==> src/rtl/nibble_link_pkg.sv <==
// Shared definitions for the 4-bit load-strobe link: FSM encoding and default widths.
package nibble_link_pkg;

  localparam int unsigned NIB_W_DEFAULT = 4;
  localparam int unsigned GAP_CNT_W     = 4;
  localparam int unsigned GAP_MAX       = (1 << GAP_CNT_W) - 1;

  typedef enum logic [1:0] {
    ST_IDLE = 2'd0,
    ST_BEAT = 2'd1,
    ST_GAP  = 2'd2
  } state_t;

endpackage : nibble_link_pkg

==> src/rtl/nibble_tx.sv <==
// Transmit side of the nibble load-strobe link: accepts a word over valid/ready and
// serializes it into NIB_W-bit beats, each qualified by a one-cycle control strobe.
module nibble_tx
  import nibble_link_pkg::*;
#(
  parameter int unsigned WORD_W    = 32,
  parameter int unsigned NIB_W     = NIB_W_DEFAULT,
  parameter int unsigned GAP       = 0,
  parameter bit          MSB_FIRST = 1'b1
) (
  input  logic              clk,
  input  logic              rst_n,
  input  logic [WORD_W-1:0] word_in,
  input  logic              word_valid,
  output logic              word_ready,
  output logic [NIB_W-1:0]  out,
  output logic              control,
  output logic              busy,
  output logic              done
);

  localparam int unsigned BEATS = WORD_W / NIB_W;
  localparam int unsigned CNT_W = (BEATS > 1) ? $clog2(BEATS) : 1;

  if ((WORD_W % NIB_W) != 0 || BEATS == 0) begin : g_bad_width
    $error("nibble_tx: WORD_W must be a non-zero multiple of NIB_W");
  end
  if (GAP > GAP_MAX) begin : g_bad_gap
    $error("nibble_tx: GAP out of range");
  end

  state_t                r_state,      w_state_nxt;
  logic [WORD_W-1:0]     r_shift,      w_shift_nxt;
  logic [NIB_W-1:0]      r_out,        w_out_nxt;
  logic                  r_control,    w_control_nxt;
  logic                  r_busy,       w_busy_nxt;
  logic                  r_done,       w_done_nxt;
  logic                  r_word_ready, w_word_ready_nxt;
  logic [CNT_W-1:0]      r_beat_cnt,   w_beat_cnt_nxt;
  logic [GAP_CNT_W-1:0]  r_gap_cnt,    w_gap_cnt_nxt;

  // Head beat of the incoming word / of the remaining shift contents, and what remains after it.
  logic [NIB_W-1:0]  w_head_in, w_head_sh;
  logic [WORD_W-1:0] w_rest_in, w_rest_sh;

  if (MSB_FIRST) begin : g_msb
    assign w_head_in = word_in[WORD_W-1 -: NIB_W];
    assign w_head_sh = r_shift[WORD_W-1 -: NIB_W];
    assign w_rest_in = word_in << NIB_W;
    assign w_rest_sh = r_shift << NIB_W;
  end else begin : g_lsb
    assign w_head_in = word_in[NIB_W-1:0];
    assign w_head_sh = r_shift[NIB_W-1:0];
    assign w_rest_in = word_in >> NIB_W;
    assign w_rest_sh = r_shift >> NIB_W;
  end

  // State and datapath registers.
  always_ff @(posedge clk or negedge rst_n) begin
    if (!rst_n) begin
      r_state      <= ST_IDLE;
      r_shift      <= '0;
      r_out        <= '0;
      r_control    <= 1'b0;
      r_busy       <= 1'b0;
      r_done       <= 1'b0;
      r_word_ready <= 1'b1;
      r_beat_cnt   <= '0;
      r_gap_cnt    <= '0;
    end else begin
      r_state      <= w_state_nxt;
      r_shift      <= w_shift_nxt;
      r_out        <= w_out_nxt;
      r_control    <= w_control_nxt;
      r_busy       <= w_busy_nxt;
      r_done       <= w_done_nxt;
      r_word_ready <= w_word_ready_nxt;
      r_beat_cnt   <= w_beat_cnt_nxt;
      r_gap_cnt    <= w_gap_cnt_nxt;
    end
  end

  // Next-state and next-output logic; control and done are single-cycle by default.
  always_comb begin
    w_state_nxt    = r_state;
    w_shift_nxt    = r_shift;
    w_out_nxt      = r_out;
    w_control_nxt  = 1'b0;
    w_busy_nxt     = r_busy;
    w_done_nxt     = 1'b0;
    w_beat_cnt_nxt = r_beat_cnt;
    w_gap_cnt_nxt  = r_gap_cnt;

    unique case (r_state)
      ST_IDLE: begin
        if (word_valid && r_word_ready) begin
          w_shift_nxt    = w_rest_in;
          w_out_nxt      = w_head_in;
          w_control_nxt  = 1'b1;
          w_busy_nxt     = 1'b1;
          w_beat_cnt_nxt = CNT_W'(BEATS - 1);
          w_state_nxt    = ST_BEAT;
        end
      end
      ST_BEAT: begin
        if (r_beat_cnt == '0) begin
          w_busy_nxt  = 1'b0;
          w_done_nxt  = 1'b1;
          w_state_nxt = ST_IDLE;
        end else if (GAP == 0) begin
          w_shift_nxt    = w_rest_sh;
          w_out_nxt      = w_head_sh;
          w_control_nxt  = 1'b1;
          w_beat_cnt_nxt = r_beat_cnt - CNT_W'(1);
        end else begin
          w_gap_cnt_nxt = GAP_CNT_W'(GAP - 1);
          w_state_nxt   = ST_GAP;
        end
      end
      ST_GAP: begin
        if (r_gap_cnt == '0) begin
          w_shift_nxt    = w_rest_sh;
          w_out_nxt      = w_head_sh;
          w_control_nxt  = 1'b1;
          w_beat_cnt_nxt = r_beat_cnt - CNT_W'(1);
          w_state_nxt    = ST_BEAT;
        end else begin
          w_gap_cnt_nxt = r_gap_cnt - GAP_CNT_W'(1);
        end
      end
      default: begin
        w_state_nxt = ST_IDLE;
      end
    endcase

    w_word_ready_nxt = (w_state_nxt == ST_IDLE);
  end

  assign word_ready = r_word_ready;
  assign out        = r_out;
  assign control    = r_control;
  assign busy       = r_busy;
  assign done       = r_done;

endmodule : nibble_tx

==> config.mk <==
export PLATFORM = ihp-sg13g2
export DESIGN_NAME = nibble_tx
export DESIGN_NICKNAME = d
export VERILOG_FILES = /design/src/rtl/nibble_link_pkg.sv /design/src/rtl/nibble_tx.sv
export SDC_FILE = /design/constraint.sdc
export NUM_CORES = 1
export LEC_CHECK = 0
export ABC_AREA = 1
export BUFFER_PORTS_ARGS = -buffer_cell sg13g2_buf_2
export CAP_MARGIN = 10
export CORE_ASPECT_RATIO = 0.75
export CORE_UTILIZATION = 45
export DETAILED_ROUTE_END_ITERATION = 10
export GPL_ROUTABILITY_DRIVEN = 0
export PLACE_DENSITY = 0.72
export SYNTH_ARGS = -nofsm -noshare
export SYNTH_HDL_FRONTEND = slang
export SYNTH_SLANG_ARGS = --single-unit
==> constraint.sdc <==
create_clock -name clk -period 1.1 [get_ports clk]
set_clock_uncertainty 0.1 [all_clocks]
set_input_delay 0.11 -clock clk [delete_from_list [all_inputs] [get_ports clk]]
set_output_delay 0.11 -clock clk [all_outputs]
set_load 0.05 [all_outputs]
# After elaboration in Yosys (flattened, before gate mapping)
# Cells that the tools add are included.
# totals
wordCells	53
regBits	49
inputBits	35
out_inout_bits	8
# op_classes
n_reduce_logical	10
n_bitwise	1
mux	25
n_eq_ne	6
addsub	2
# ops
op	n
$mux 32	3
$pmux 32 s3	1
$mux 4	3
$pmux 4 s3	1
$mux 3	3
$pmux 3 s3	1
$ne 2x2->1 const B	4
$mux 1	7
$mux 2	3
$pmux 2 s3	1
$logic_not 2->1	2
$logic_not 4->1	1
$reduce_and 4->1	1
$sub 4x1->4 const B	1
$logic_not 3->1	1
$pmux 1 s3	1
$reduce_and 3->1	1
$reduce_bool 3->1	1
$sub 3x1->3 const B	1
$eq 2x1->1 const B	1
$eq 2x2->1 const B	1
$pmux 1 s2	1
$reduce_and 2->1	1
$reduce_bool 2->1	1
other kinds (2)	2

# Longest topological paths before layout
# Gate-level depths: netlist of the first run.
# logic_depth
depth_word	4
mapped_depth	9
depth_no_buf	7

# Least setup slack after synthesis of the first run
# OpenSTA, ideal clock, no wires.
# synth_timing
path_type	flip-flop to flip-flop
startpoint	reg control (netlist name)
endpoint	reg r_out[0] (netlist: out[0])
setup_time_ps	119
t_arrival_ps	928
setup_slack_ps	-47
path_stages_with_launch	9
path_buffers	2
period_less_slack_ps	1147
t_required_ps	881
path_cell_list	dfrbpq_1 inv_1 nand2_2 nand2_1 buf_8 buf_4 o21ai_1 nand2_1 nand2_1
# synth_lines
element	line	source
end signal: assignment	nibble_tx.sv:73	r_out <= w_out_nxt;
end: declaration	nibble_tx.sv:34	logic [NIB_W-1:0] r_out, w_out_nxt;

# Worst setup path in the final report of the first run
# layout_timing
startpoint	reg r_state[1]
endpoint	reg r_shift[9]
# layout_via
elab_chain_len	3
elab_cells_between_ends	9
cone_classes	5 x eq/ne; 1 x mux; 3 x reduce/logical
# layout_rtl
element	line	source
start: declaration	nibble_tx.sv:32	state_t r_state, w_state_nxt;
start signal: assignment	nibble_tx.sv:71	r_state <= w_state_nxt;
$eq 2x2->1 (tied with other cells)	nibble_tx.sv:94	unique case (r_state)
$ne 2x2->1 (no line) or $reduce_bool 3->1 (tied branches)	-	
$reduce_and 4->1 (no line)	-	
end signal: assignment	nibble_tx.sv:72	r_shift <= w_shift_nxt;
end: declaration	nibble_tx.sv:33	logic [WORD_W-1:0] r_shift, w_shift_nxt;
# Parallel ways exist; a longest one is shown, timed or not.
# A chain may end at the register's enable or synchronous reset.

==> impl_metrics.py, run 1 <==
metrics = {
    "status": {
        "status": "finished clean",
    },
    "worst_setup_path": {
        "slowest_stage": "dfrbpq_2",
        "cp_common_cell": "nand2_2",
        "crit_start": "r_state[1]",
        "arrival_ns": 1.11,
        "critPathMaxStageDelay_ns": 0.21,
        "startpoint_type": "flip-flop",
        "crit_required_ns": 1.11,
        "cp_cell_sequence": "inv_4 > nand2_2 > nand2_2 > buf_8 > buf_8 > buf_16 > buf_1 > nand2_1 > o21ai_1 > nand2_2 > nand2_1",
        "crit_family": "buffers and inverters",
        "regToRegStartpoint": "r_state[1]",
        "timing.critical_path.buf_inv": 5,
        "endpoint_kind": "flip-flop",
        "critPathMaxFanout": 8,
        "critPathKind": "flip-flop to flip-flop",
    },
    "clock_network": {
        "root_buffer": "buf_4",
        "ctsHtreeMaxLevel": 3,
        "clkSlewWorstSetupHoldPaths_ns": 0.05,
        "clockBufferDepth": 2,
        "clkLatencyLatePin_ns": 0.23,
        "cts.sink_count": 44,
        "cts_made_buffers": 9,
        "cts_tree": "done",
    },
    "floorplanning": {
        "nWellTaps": 0,
        "die_x_um": 148.4,
        "initial_core_util_pct": 46.23,
        "ios": 43,
        "dieHeight_um": 120.0,
        "rows": 22,
        "coreArea_mm2": 0.009380,
        "die_area_mm2": 0.01780,
    },
    "power_and_ir_drop": {
        "leakagePower_nw": 283.3,
        "ir_drop_mv": 20.68,
        "pwr_density_cell_mw_per_mm2": 1296,
    },
    "synthesis": {
        "yosysTopAreaCellShare_pct": 49.71,
        "synth_common_cells": "nand2_1, dfrbpq_1, nand3_1, inv_1, o21ai_1",
        "avgSynthCellArea_um2": 14.55,
        "synth.distinct_cells": 19,
        "syn_area_mm2": 0.004336,
        "yosys_warnings": 1,
        "synthTopCellsByArea": "dfrbpq_1, nand2_1, nand3_1",
        "yosys.area.top_type": "dfrbpq_1",
        "synth_ff_type": "dfrbpq_1",
        "ys_seq_area_share_pct": 49.71,
        "ys_ff_latch": 44,
        "syn-num-nets": 333,
        "yosysMostFrequentCell": "nand2_1",
        "syn_inst": 298,
    },
    "global_routing": {
        "grtUsagemetal3_pct": 10.85,
        "grt_start_max_net_pins": 9,
        "grt_pass1_wl_um": 12300,
        "grt_pass1_vias": 2211,
        "overflow": 0,
        "grt_util_metal4_pct": 0,
        "track_usage_pct": 6.121,
        "busiest_layer": "Metal2",
        "antenna_found_initial": 0,
        "metal2_usage_pct": 13.97,
    },
    "timing": {
        "finalWorstSetupSlack_ns": 0.006494,
        "clock.fmax_ghz": 0.9145,
        "hold_viol": 0,
        "slew_headroom_pct": 90.78,
        "fin_crit_sh_pct": 99.41,
        "fin_crit_ns": 1.094,
        "worst_pin_slew_ns": 0.2311,
        "holdWs_ns": 0.01801,
        "setup_viol": 0,
        "rsz0062_at_grt": "true",
        "drv_fanout": 0,
        "fin_setup_tns_ns": 0,
        "drv_slew": 0,
    },
    "min_path": {
        "hold_class": "input pin to async pin",
    },
    "placement": {
        "placed_area_mm2": 0.004821,
        "port_buffers": 42,
        "dp_hpwl_um": 5689,
        "pre_cts_ws_ns": -0.1437,
    },
    "run": {
        "maxCapViolCount": 0,
    },
    "route": {
        "drc": 0,
        "routedWlPerCell_um": 19.64,
        "drt_first_iter_violations": 105,
        "detail_route.vias_per_cell": 5.291,
        "num_vias": 2106,
        "ant_nets": 0,
        "routed_wl_um": 7816,
        "dr.pass1.iters": 4,
    },
    "finish": {
        "final_util_pct": 57.85,
        "nets": 428,
        "syn_to_final_growth_pct": 25.15,
        "finalInstanceArea_mm2": 0.005427,
        "drive_gt1_share_pct": 29.90,
        "diodes": 0,
    },
}
==> metrics by stage <==
step	total power, W	cells
after floorplan	0.005241	298
after global placement	0.005610	366
after detailed placement	0.005666	367
after CTS	0.006465	390
after global routing	0.007416	398
final	0.007031	398
==> what timing repair did <==
action / CTS / global route
setup endpoints to repair: 23 / 35
setup buffers: 3 / 8
gates resized for setup: 7 / 48
pin swaps: 1 / 5
hold buffers: 4 / 0
hold endpoints to repair: 4 / 0
==> sequential cells by signal, summed over array words and instances (netlist names) <==
register,cells
r_shift,28
out,4
r_gap_cnt,4
r_beat_cnt,3
busy,1
control,1
done,1
r_state,1
word_ready,1
==> cell usage in the layout, fill, tap and decap left out, types with 2 or more instances in the layout <==
cell type      synthesis  routed
buf_8                 13      10
nor2_2                 2       4
o21ai_1               31      31
buf_1                  0      31
buf_2                  3      51
dfrbpq_1              44      41
inv_1                 37      40
dfrbpq_2               0       3
nand3_1               39      39
nand2_2                2      30
buf_4                  2      16
buf_16                 0       2
nand2_1              109      81
dlygate4sd3_1          0       4
nor2b_1                4       4
nor2_1                 5       3
==> where the power goes <==
part / switching [W] / internal (W)
registers: 0.000224 / 0.00309
clock network: 0.000373 / 0.000342
logic: 0.00158 / 0.00142
==> worst paths after layout <==
path	endpoint	slack [ns]	cells after the start
worst max-delay path	r_shift[9]	0.006	11
max in group asynchronous	r_gap_cnt[3]	0.58	2
worst min-delay path	r_shift[14]	0.02	1
worst min register to register	r_gap_cnt[3]	0.20	2
worst max register to register	r_shift[9]	0.006	11
min in group clk	r_shift[19]	0.03	5
==> cells by family (layout without fill, tap and decap cells) <==
group / count (synthesis) / in the layout / share of synthesized area (%)
AND/OR/NAND/NOR: 164 / 164 / 29.75
buffers and inverters: 56 / 156 / 13.18
flip-flops: 44 / 44 / 49.71
AO/OA/AOI/OAI: 33 / 33 / 7.029
XOR/XNOR: 1 / 1 / 0.3347
==> per-layer routing <==
metal / wire (um) / part of all wire (%)
Metal2: 3921 / 50
Metal3: 3697 / 47
Metal4: 160 / 2.0
Metal5: 36 / 0.46
==> final cells by class <==
class / instances / area (um^2)
Clock buffer: 12 / 152.4
Multi-Input combinational cell: 198 / 1718
Inverter: 38 / 214.1
Sequential cell: 44 / 2161
Clock inverter: 4 / 21.77
Fill cell: 522 / 3954
Timing Repair Buffer: 102 / 1159
No activity file was read; power rests on OpenSTA's default activity.
==> run 2, diff against run 1 <==
- CELL_PAD_IN_SITES_DETAIL_PLACEMENT: default -> 2
- CELL_PAD_IN_SITES_GLOBAL_PLACEMENT: default -> 2
- CORE_UTILIZATION: 45 -> 36
- PLACE_DENSITY: 0.72 -> 0.86
- SLEW_MARGIN: default -> 40
==> run 2 against run 1 <==
Against the previous run:
- via count up 7.7%
- core utilization down 11 points
- non-clock buffer count down 2
- register-to-register slack worse by 0.07 ns
- worst hold slack better by 0.0095 ns
- cell area down 0.57%
- sequential cell count unchanged
- first-iteration DRC count up 11%
- global-route usage up 0.46 points
- die area up 18%
- the flow now finishes with violations (setup timing)
- power up 4.5%
==> impl_metrics.py, run 2 (same netlist as run 1, synthesis figures left out) <==
metrics = {
    "worst_setup_path": {
        "reg2reg_depth": 8,
        "arrival_ns": 1.18,
        "critPathMaxFanout": 8,
        "startpoint_type": "flip-flop",
        "critPathKind": "flip-flop to flip-flop",
        "regToRegStartpoint": "r_beat_cnt[1]",
        "reg2reg_slack_ns": -0.07,
        "endpoint_kind": "flip-flop",
        "crit_required_ns": 1.11,
        "reg2reg_to": "r_shift[27]",
    },
    "timing": {
        "setup_viol": 7,
        "slew_headroom_pct": 89.58,
        "fin_setup_tns_ns": -0.2199,
        "hold_viol": 0,
        "finalWorstSetupSlack_ns": -0.06742,
        "drv_fanout": 0,
        "rsz0062_at_grt": "true",
        "fin_crit_ns": 1.167,
        "drv_slew": 0,
        "clock.fmax_ghz": 0.8566,
        "worst_pin_slew_ns": 0.2614,
        "fin_crit_sh_pct": 106.1,
    },
    "status": {
        "violations": "setup timing",
        "status": "finished, violations left",
    },
    "floorplanning": {
        "nWellTaps": 0,
        "rows": 24,
        "die_x_um": 161.7,
        "initial_core_util_pct": 37.86,
        "ios": 43,
        "die_area_mm2": 0.02103,
        "dieHeight_um": 130.1,
        "coreArea_mm2": 0.01145,
    },
    "placement": {
        "placed_area_mm2": 0.004812,
        "dp_hpwl_um": 7607,
        "port_buffers": 42,
    },
    "finish": {
        "layout_commonest_cell": "nand2_1",
        "finalInstanceArea_mm2": 0.005396,
        "seq_area_mm2": 0.002163,
        "layout_common_cells": "nand2_1, buf_2, dfrbpq_1, nand3_1, inv_1",
        "fillers": 780,
        "diodes": 0,
        "drive_gt1_share_pct": 29.04,
        "syn_to_final_growth_pct": 24.44,
        "largest-register": "r_shift",
        "nets": 426,
        "multiInputGateArea_mm2": 0.001686,
        "largest_reg_flops": 28,
    },
    "global_routing": {
        "track_usage_pct": 6.581,
        "grt_pass1_vias": 2335,
        "overflow": 0,
        "antenna_found_initial": 0,
        "grt_pass1_wl_um": 15600,
        "grt_start_max_net_pins": 9,
    },
    "clock_network": {
        "clkLatencyLatePin_ns": 0.24,
        "clkSlewWorstSetupHoldPaths_ns": 0.05,
        "cts_made_buffers": 9,
        "ctsHtreeMaxLevel": 3,
        "root_buffer": "buf_4",
        "clockBufferDepth": 2,
        "cts_tree": "done",
        "cts.sink_count": 44,
    },
    "power_and_ir_drop": {
        "pwr_density_cell_mw_per_mm2": 1362,
        "leakagePower_nw": 399.2,
        "total_power_w": 0.007348,
        "ir_drop_mv": 27.20,
    },
    "route": {
        "drt_first_iter_violations": 117,
        "drc": 0,
        "routedWlPerCell_um": 27.74,
        "dr.pass1.iters": 4,
        "ant_nets": 0,
        "num_vias": 2269,
        "routed_wl_um": 10990,
        "detail_route.vias_per_cell": 5.730,
    },
    "min_path": {
        "hold_path_end": "out[3]",
        "whs_path_depth": 5,
        "worstHoldStart": "word_in[31]",
        "hold_class": "input pin to flip-flop",
    },
    "run": {
        "maxCapViolCount": 0,
    },
}
## run 2: changes by cell type in the layout (fill, tap and decap cells not counted)
cell,previous run,this run
nand2_2,30,21
buf_4,16,12
inv_1,40,38
dfrbpq_1,41,40
nand2_1,81,90
inv_2,1,3
buf_2,51,58
buf_8,10,7
dfrbpq_2,3,4
buf_1,31,27
buf_16,2,4
## run 2: area by class of cell
type | count | area share [%]
multi-input combinational | 198 | 31.24
inverter | 38 | 4.035
sequential | 44 | 40.08
clock buffer | 12 | 2.824
clock inverter | 4 | 0.4035
timing repair buffer | 100 | 21.42
## run 2: per-stage QoR
stage | hold WS (ns) | cells | utilization, % | setup slack, ns
floorplan | 0.1070 | 298 | - | 0.02186
global placement | 0.1812 | 364 | 41.89 | 0.04150
detailed placement | 0.1927 | 366 | 42.02 | -0.1580
CTS | 0.0002605 | 384 | 44.38 | 0.0006094
global route | 0.008664 | 396 | 47.12 | -0.1207
finish | 0.02754 | 396 | 47.12 | -0.06742
## run 2: how the worst max path moves through the flow
stage,start,to,slack (ns),cells after the start
5_1_grt,r_beat_cnt[1],r_shift[6],-0.12,8
3_3_place_gp,r_gap_cnt[2],r_shift[24],0.04,6
2_1_floorplan,word_ready,out[0],0.02,9
6_report,r_beat_cnt[1],r_shift[27],-0.07,8
4_1_cts,control,r_shift[5],0.0006,9
3_5_place_dp,control,r_shift[5],-0.16,10
## run 2: routing by layer
layer	vias to the layer above	GRT usage, %	wire [um]
Metal2	1070	16.19	5944
Metal5	-	0	5
Metal4	2	0	316
Metal1	1158	-	-
Metal3	39	10.70	4718
## run 2: repair_timing
| item | in CTS | in global routing |
|---|---|---|
| setup buffers | 1 | 9 |
| hold endpoints to repair | 1 | 4 |
| resized for setup | 21 | 32 |
| hold buffers | 1 | 3 |
| setup endpoints to repair | 25 | 35 |
| pin swaps | 2 | 8 |
## run 2: critical path, cell delays in order, from the launching register on
cell and delay, ns:
dfrbpq_2 0.20, nor2_2 0.08, nand2_2 0.08, buf_2 0.09
a21oi_2 0.11, buf_8 0.12, buf_16 0.08, nand3_1 0.11
nand2_1 0.07
## run 2: power by group
part	switching, W	internal [W]
clock network	0.000397	0.000343
logic	0.00176	0.00150
registers	0.000263	0.00309
==> run 3, diff against run 2 <==
- GPL_ROUTABILITY_DRIVEN: 0 -> default
- clock period: 1.1 -> 1.15 ns (I/O delays scaled with it)
==> run 3 against run 2 <==
Against the previous run:
- the flow now finishes without violations
- sequential cell count did not move
- cell area decreased by 3.0%
- power fell by 9.9%
- combinational power down 15%
- global-route usage decreased by 0.16 points
- clock power shrank 10%
- worst hold slack got worse by 0.0096 ns
- first-iteration DRC count down 17%
- non-clock buffer count decreased by 1
- count of clock-buffer cells in the layout shrank 3
- fmax increased by 5.1%
- sequential power fell by 5%
- critical endpoint is now r_shift[9]
- largest power group unchanged
==> impl_metrics.py, run 3 (same netlist as run 1, synthesis figures left out) <==
metrics = {
    "placement": {
        "dp_hpwl_um": 7376,
        "port_buffers": 42,
        "gp_congestion": 0.4941,
        "placed_area_mm2": 0.004819,
    },
    "floorplanning": {
        "rows": 24,
        "die_area_mm2": 0.02103,
        "coreArea_mm2": 0.01145,
        "initial_core_util_pct": 37.86,
        "die_x_um": 161.7,
        "dieHeight_um": 130.1,
        "ios": 43,
        "nWellTaps": 0,
    },
    "global_routing": {
        "overflow": 0,
        "track_usage_pct": 6.417,
        "antenna_found_initial": 0,
        "grt_pass1_wl_um": 15370,
        "grt_start_max_net_pins": 9,
        "grt_pass1_vias": 2444,
    },
    "power_and_ir_drop": {
        "ir_drop_mv": 17.78,
        "leakagePower_nw": 402.1,
        "pwr_density_cell_mw_per_mm2": 1264,
        "total_power_w": 0.006619,
    },
    "finish": {
        "fillers": 799,
        "final_util_pct": 45.72,
        "syn_to_final_growth_pct": 20.75,
        "largest-register": "r_shift",
        "finalInstanceArea_mm2": 0.005236,
        "largest_reg_flops": 28,
        "nets": 425,
        "diodes": 0,
        "layout_common_cells": "nand2_1, buf_2, dfrbpq_1, inv_1, nand3_1",
        "layout_commonest_cell": "nand2_1",
        "drive_gt1_share_pct": 27.30,
    },
    "route": {
        "routedWlPerCell_um": 25.56,
        "routed_wl_um": 10020,
        "dr.pass1.iters": 4,
        "detail_route.vias_per_cell": 5.444,
        "num_vias": 2134,
        "wl_metal4_um": 52,
        "wl_metal2_um": 5459,
        "drc": 0,
        "metal3WireLength_um": 4507,
        "ant_nets": 0,
        "drt_first_iter_violations": 97,
    },
    "timing": {
        "fin_crit_sh_pct": 96.57,
        "holdWs_ns": 0.01792,
        "drv_slew": 0,
        "drv_fanout": 0,
        "worst_pin_slew_ns": 0.2461,
        "setup_viol": 0,
        "rsz0062_at_grt": "true",
        "slew_headroom_pct": 90.18,
        "clock.fmax_ghz": 0.9005,
        "fin_crit_ns": 1.111,
        "hold_viol": 0,
    },
    "clock_network": {
        "root_buffer": "buf_4",
        "cts_made_buffers": 9,
        "cts_tree": "done",
        "clkLatencyLatePin_ns": 0.24,
        "clockBufferDepth": 2,
        "clkSlewWorstSetupHoldPaths_ns": 0.05,
        "ctsHtreeMaxLevel": 3,
        "cts.sink_count": 44,
    },
    "worst_setup_path": {
        "arrival_ns": 1.13,
        "startpoint_type": "flip-flop",
        "critPathKind": "flip-flop to flip-flop",
        "reg2reg_depth": 9,
        "critPathMaxFanout": 8,
        "crit_required_ns": 1.17,
        "endpoint_kind": "flip-flop",
    },
    "min_path": {
        "hold_class": "input pin to flip-flop",
        "whs_path_depth": 4,
    },
    "run": {
        "maxCapViolCount": 0,
    },
    "status": {
        "status": "finished clean",
    },
}
-- run 3: metal layers --
metal | global-route usage, % | vias up | share of wire, %
Metal5 | 0 | - | 0
Metal2 | 15.32 | 978 | 54
Metal4 | 0 | 0 | 0.52
Metal3 | 10.80 | 7 | 45
Metal1 | - | 1149 | -
-- run 3: metrics by stage --
| step | setup WS (ns) | std cells | setup TNS (ns) |
|---|---|---|---|
| final | 0.03945 | 392 | 0 |
| after global routing | -0.04378 | 392 | -0.6479 |
| after CTS | 0.006235 | 385 | 0 |
| after detailed placement | -0.03154 | 369 | -0.08745 |
| after global placement | 0.06291 | 369 | 0 |
| after floorplan | 0.002983 | 298 | 0 |
-- run 3: worst paths after layout --
path	endpoint	slack, ns	start
worst max-delay path	r_shift[9]	0.04	r_state[1]
worst min-delay path	r_shift[6]	0.02	word_in[2]
worst max register to register	r_shift[9]	0.04	r_state[1]
worst min register to register	r_shift[28]	0.20	r_shift[28]
max in group asynchronous	r_shift[16]	0.27	rst_n
min in group asynchronous	out[3]	0.35	rst_n
-- run 3: critical path: stages, from the launching register on --
cell and delay, ns:
dfrbpq_2 0.20, inv_2 0.05, nor2_2 0.07, nand3_1 0.14, nand3_1 0.07, buf_4 0.10
buf_8 0.09, buf_2 0.09, nand2_1 0.06, nand2_1 0.03
-- run 3: repair_timing --
action,4_1_cts,5_1_grt
hold buffers,2,1
setup buffers,1,6
gates resized for setup,5,32
setup endpoints to repair,23,35
pin swaps,2,7
hold endpoints to repair,4,1
-- run 3: layout make-up --
type | instances | area [um^2] | area share [%]
clock buffer | 9 | 130.6 | 2.495
clock inverter | 4 | 21.77 | 0.4158
inverter | 38 | 212.3 | 4.054
multi-input combinational | 198 | 1653 | 31.57
sequential | 44 | 2163 | 41.30
timing repair buffer | 99 | 1056 | 20.17
-- run 3: power by group --
part / total, W / switching (W) / internal, W
logic: 0.00277 / 0.00155 / 0.00122
registers: 0.00318 / 0.000227 / 0.00295
clock network: 0.000663 / 0.000365 / 0.000298
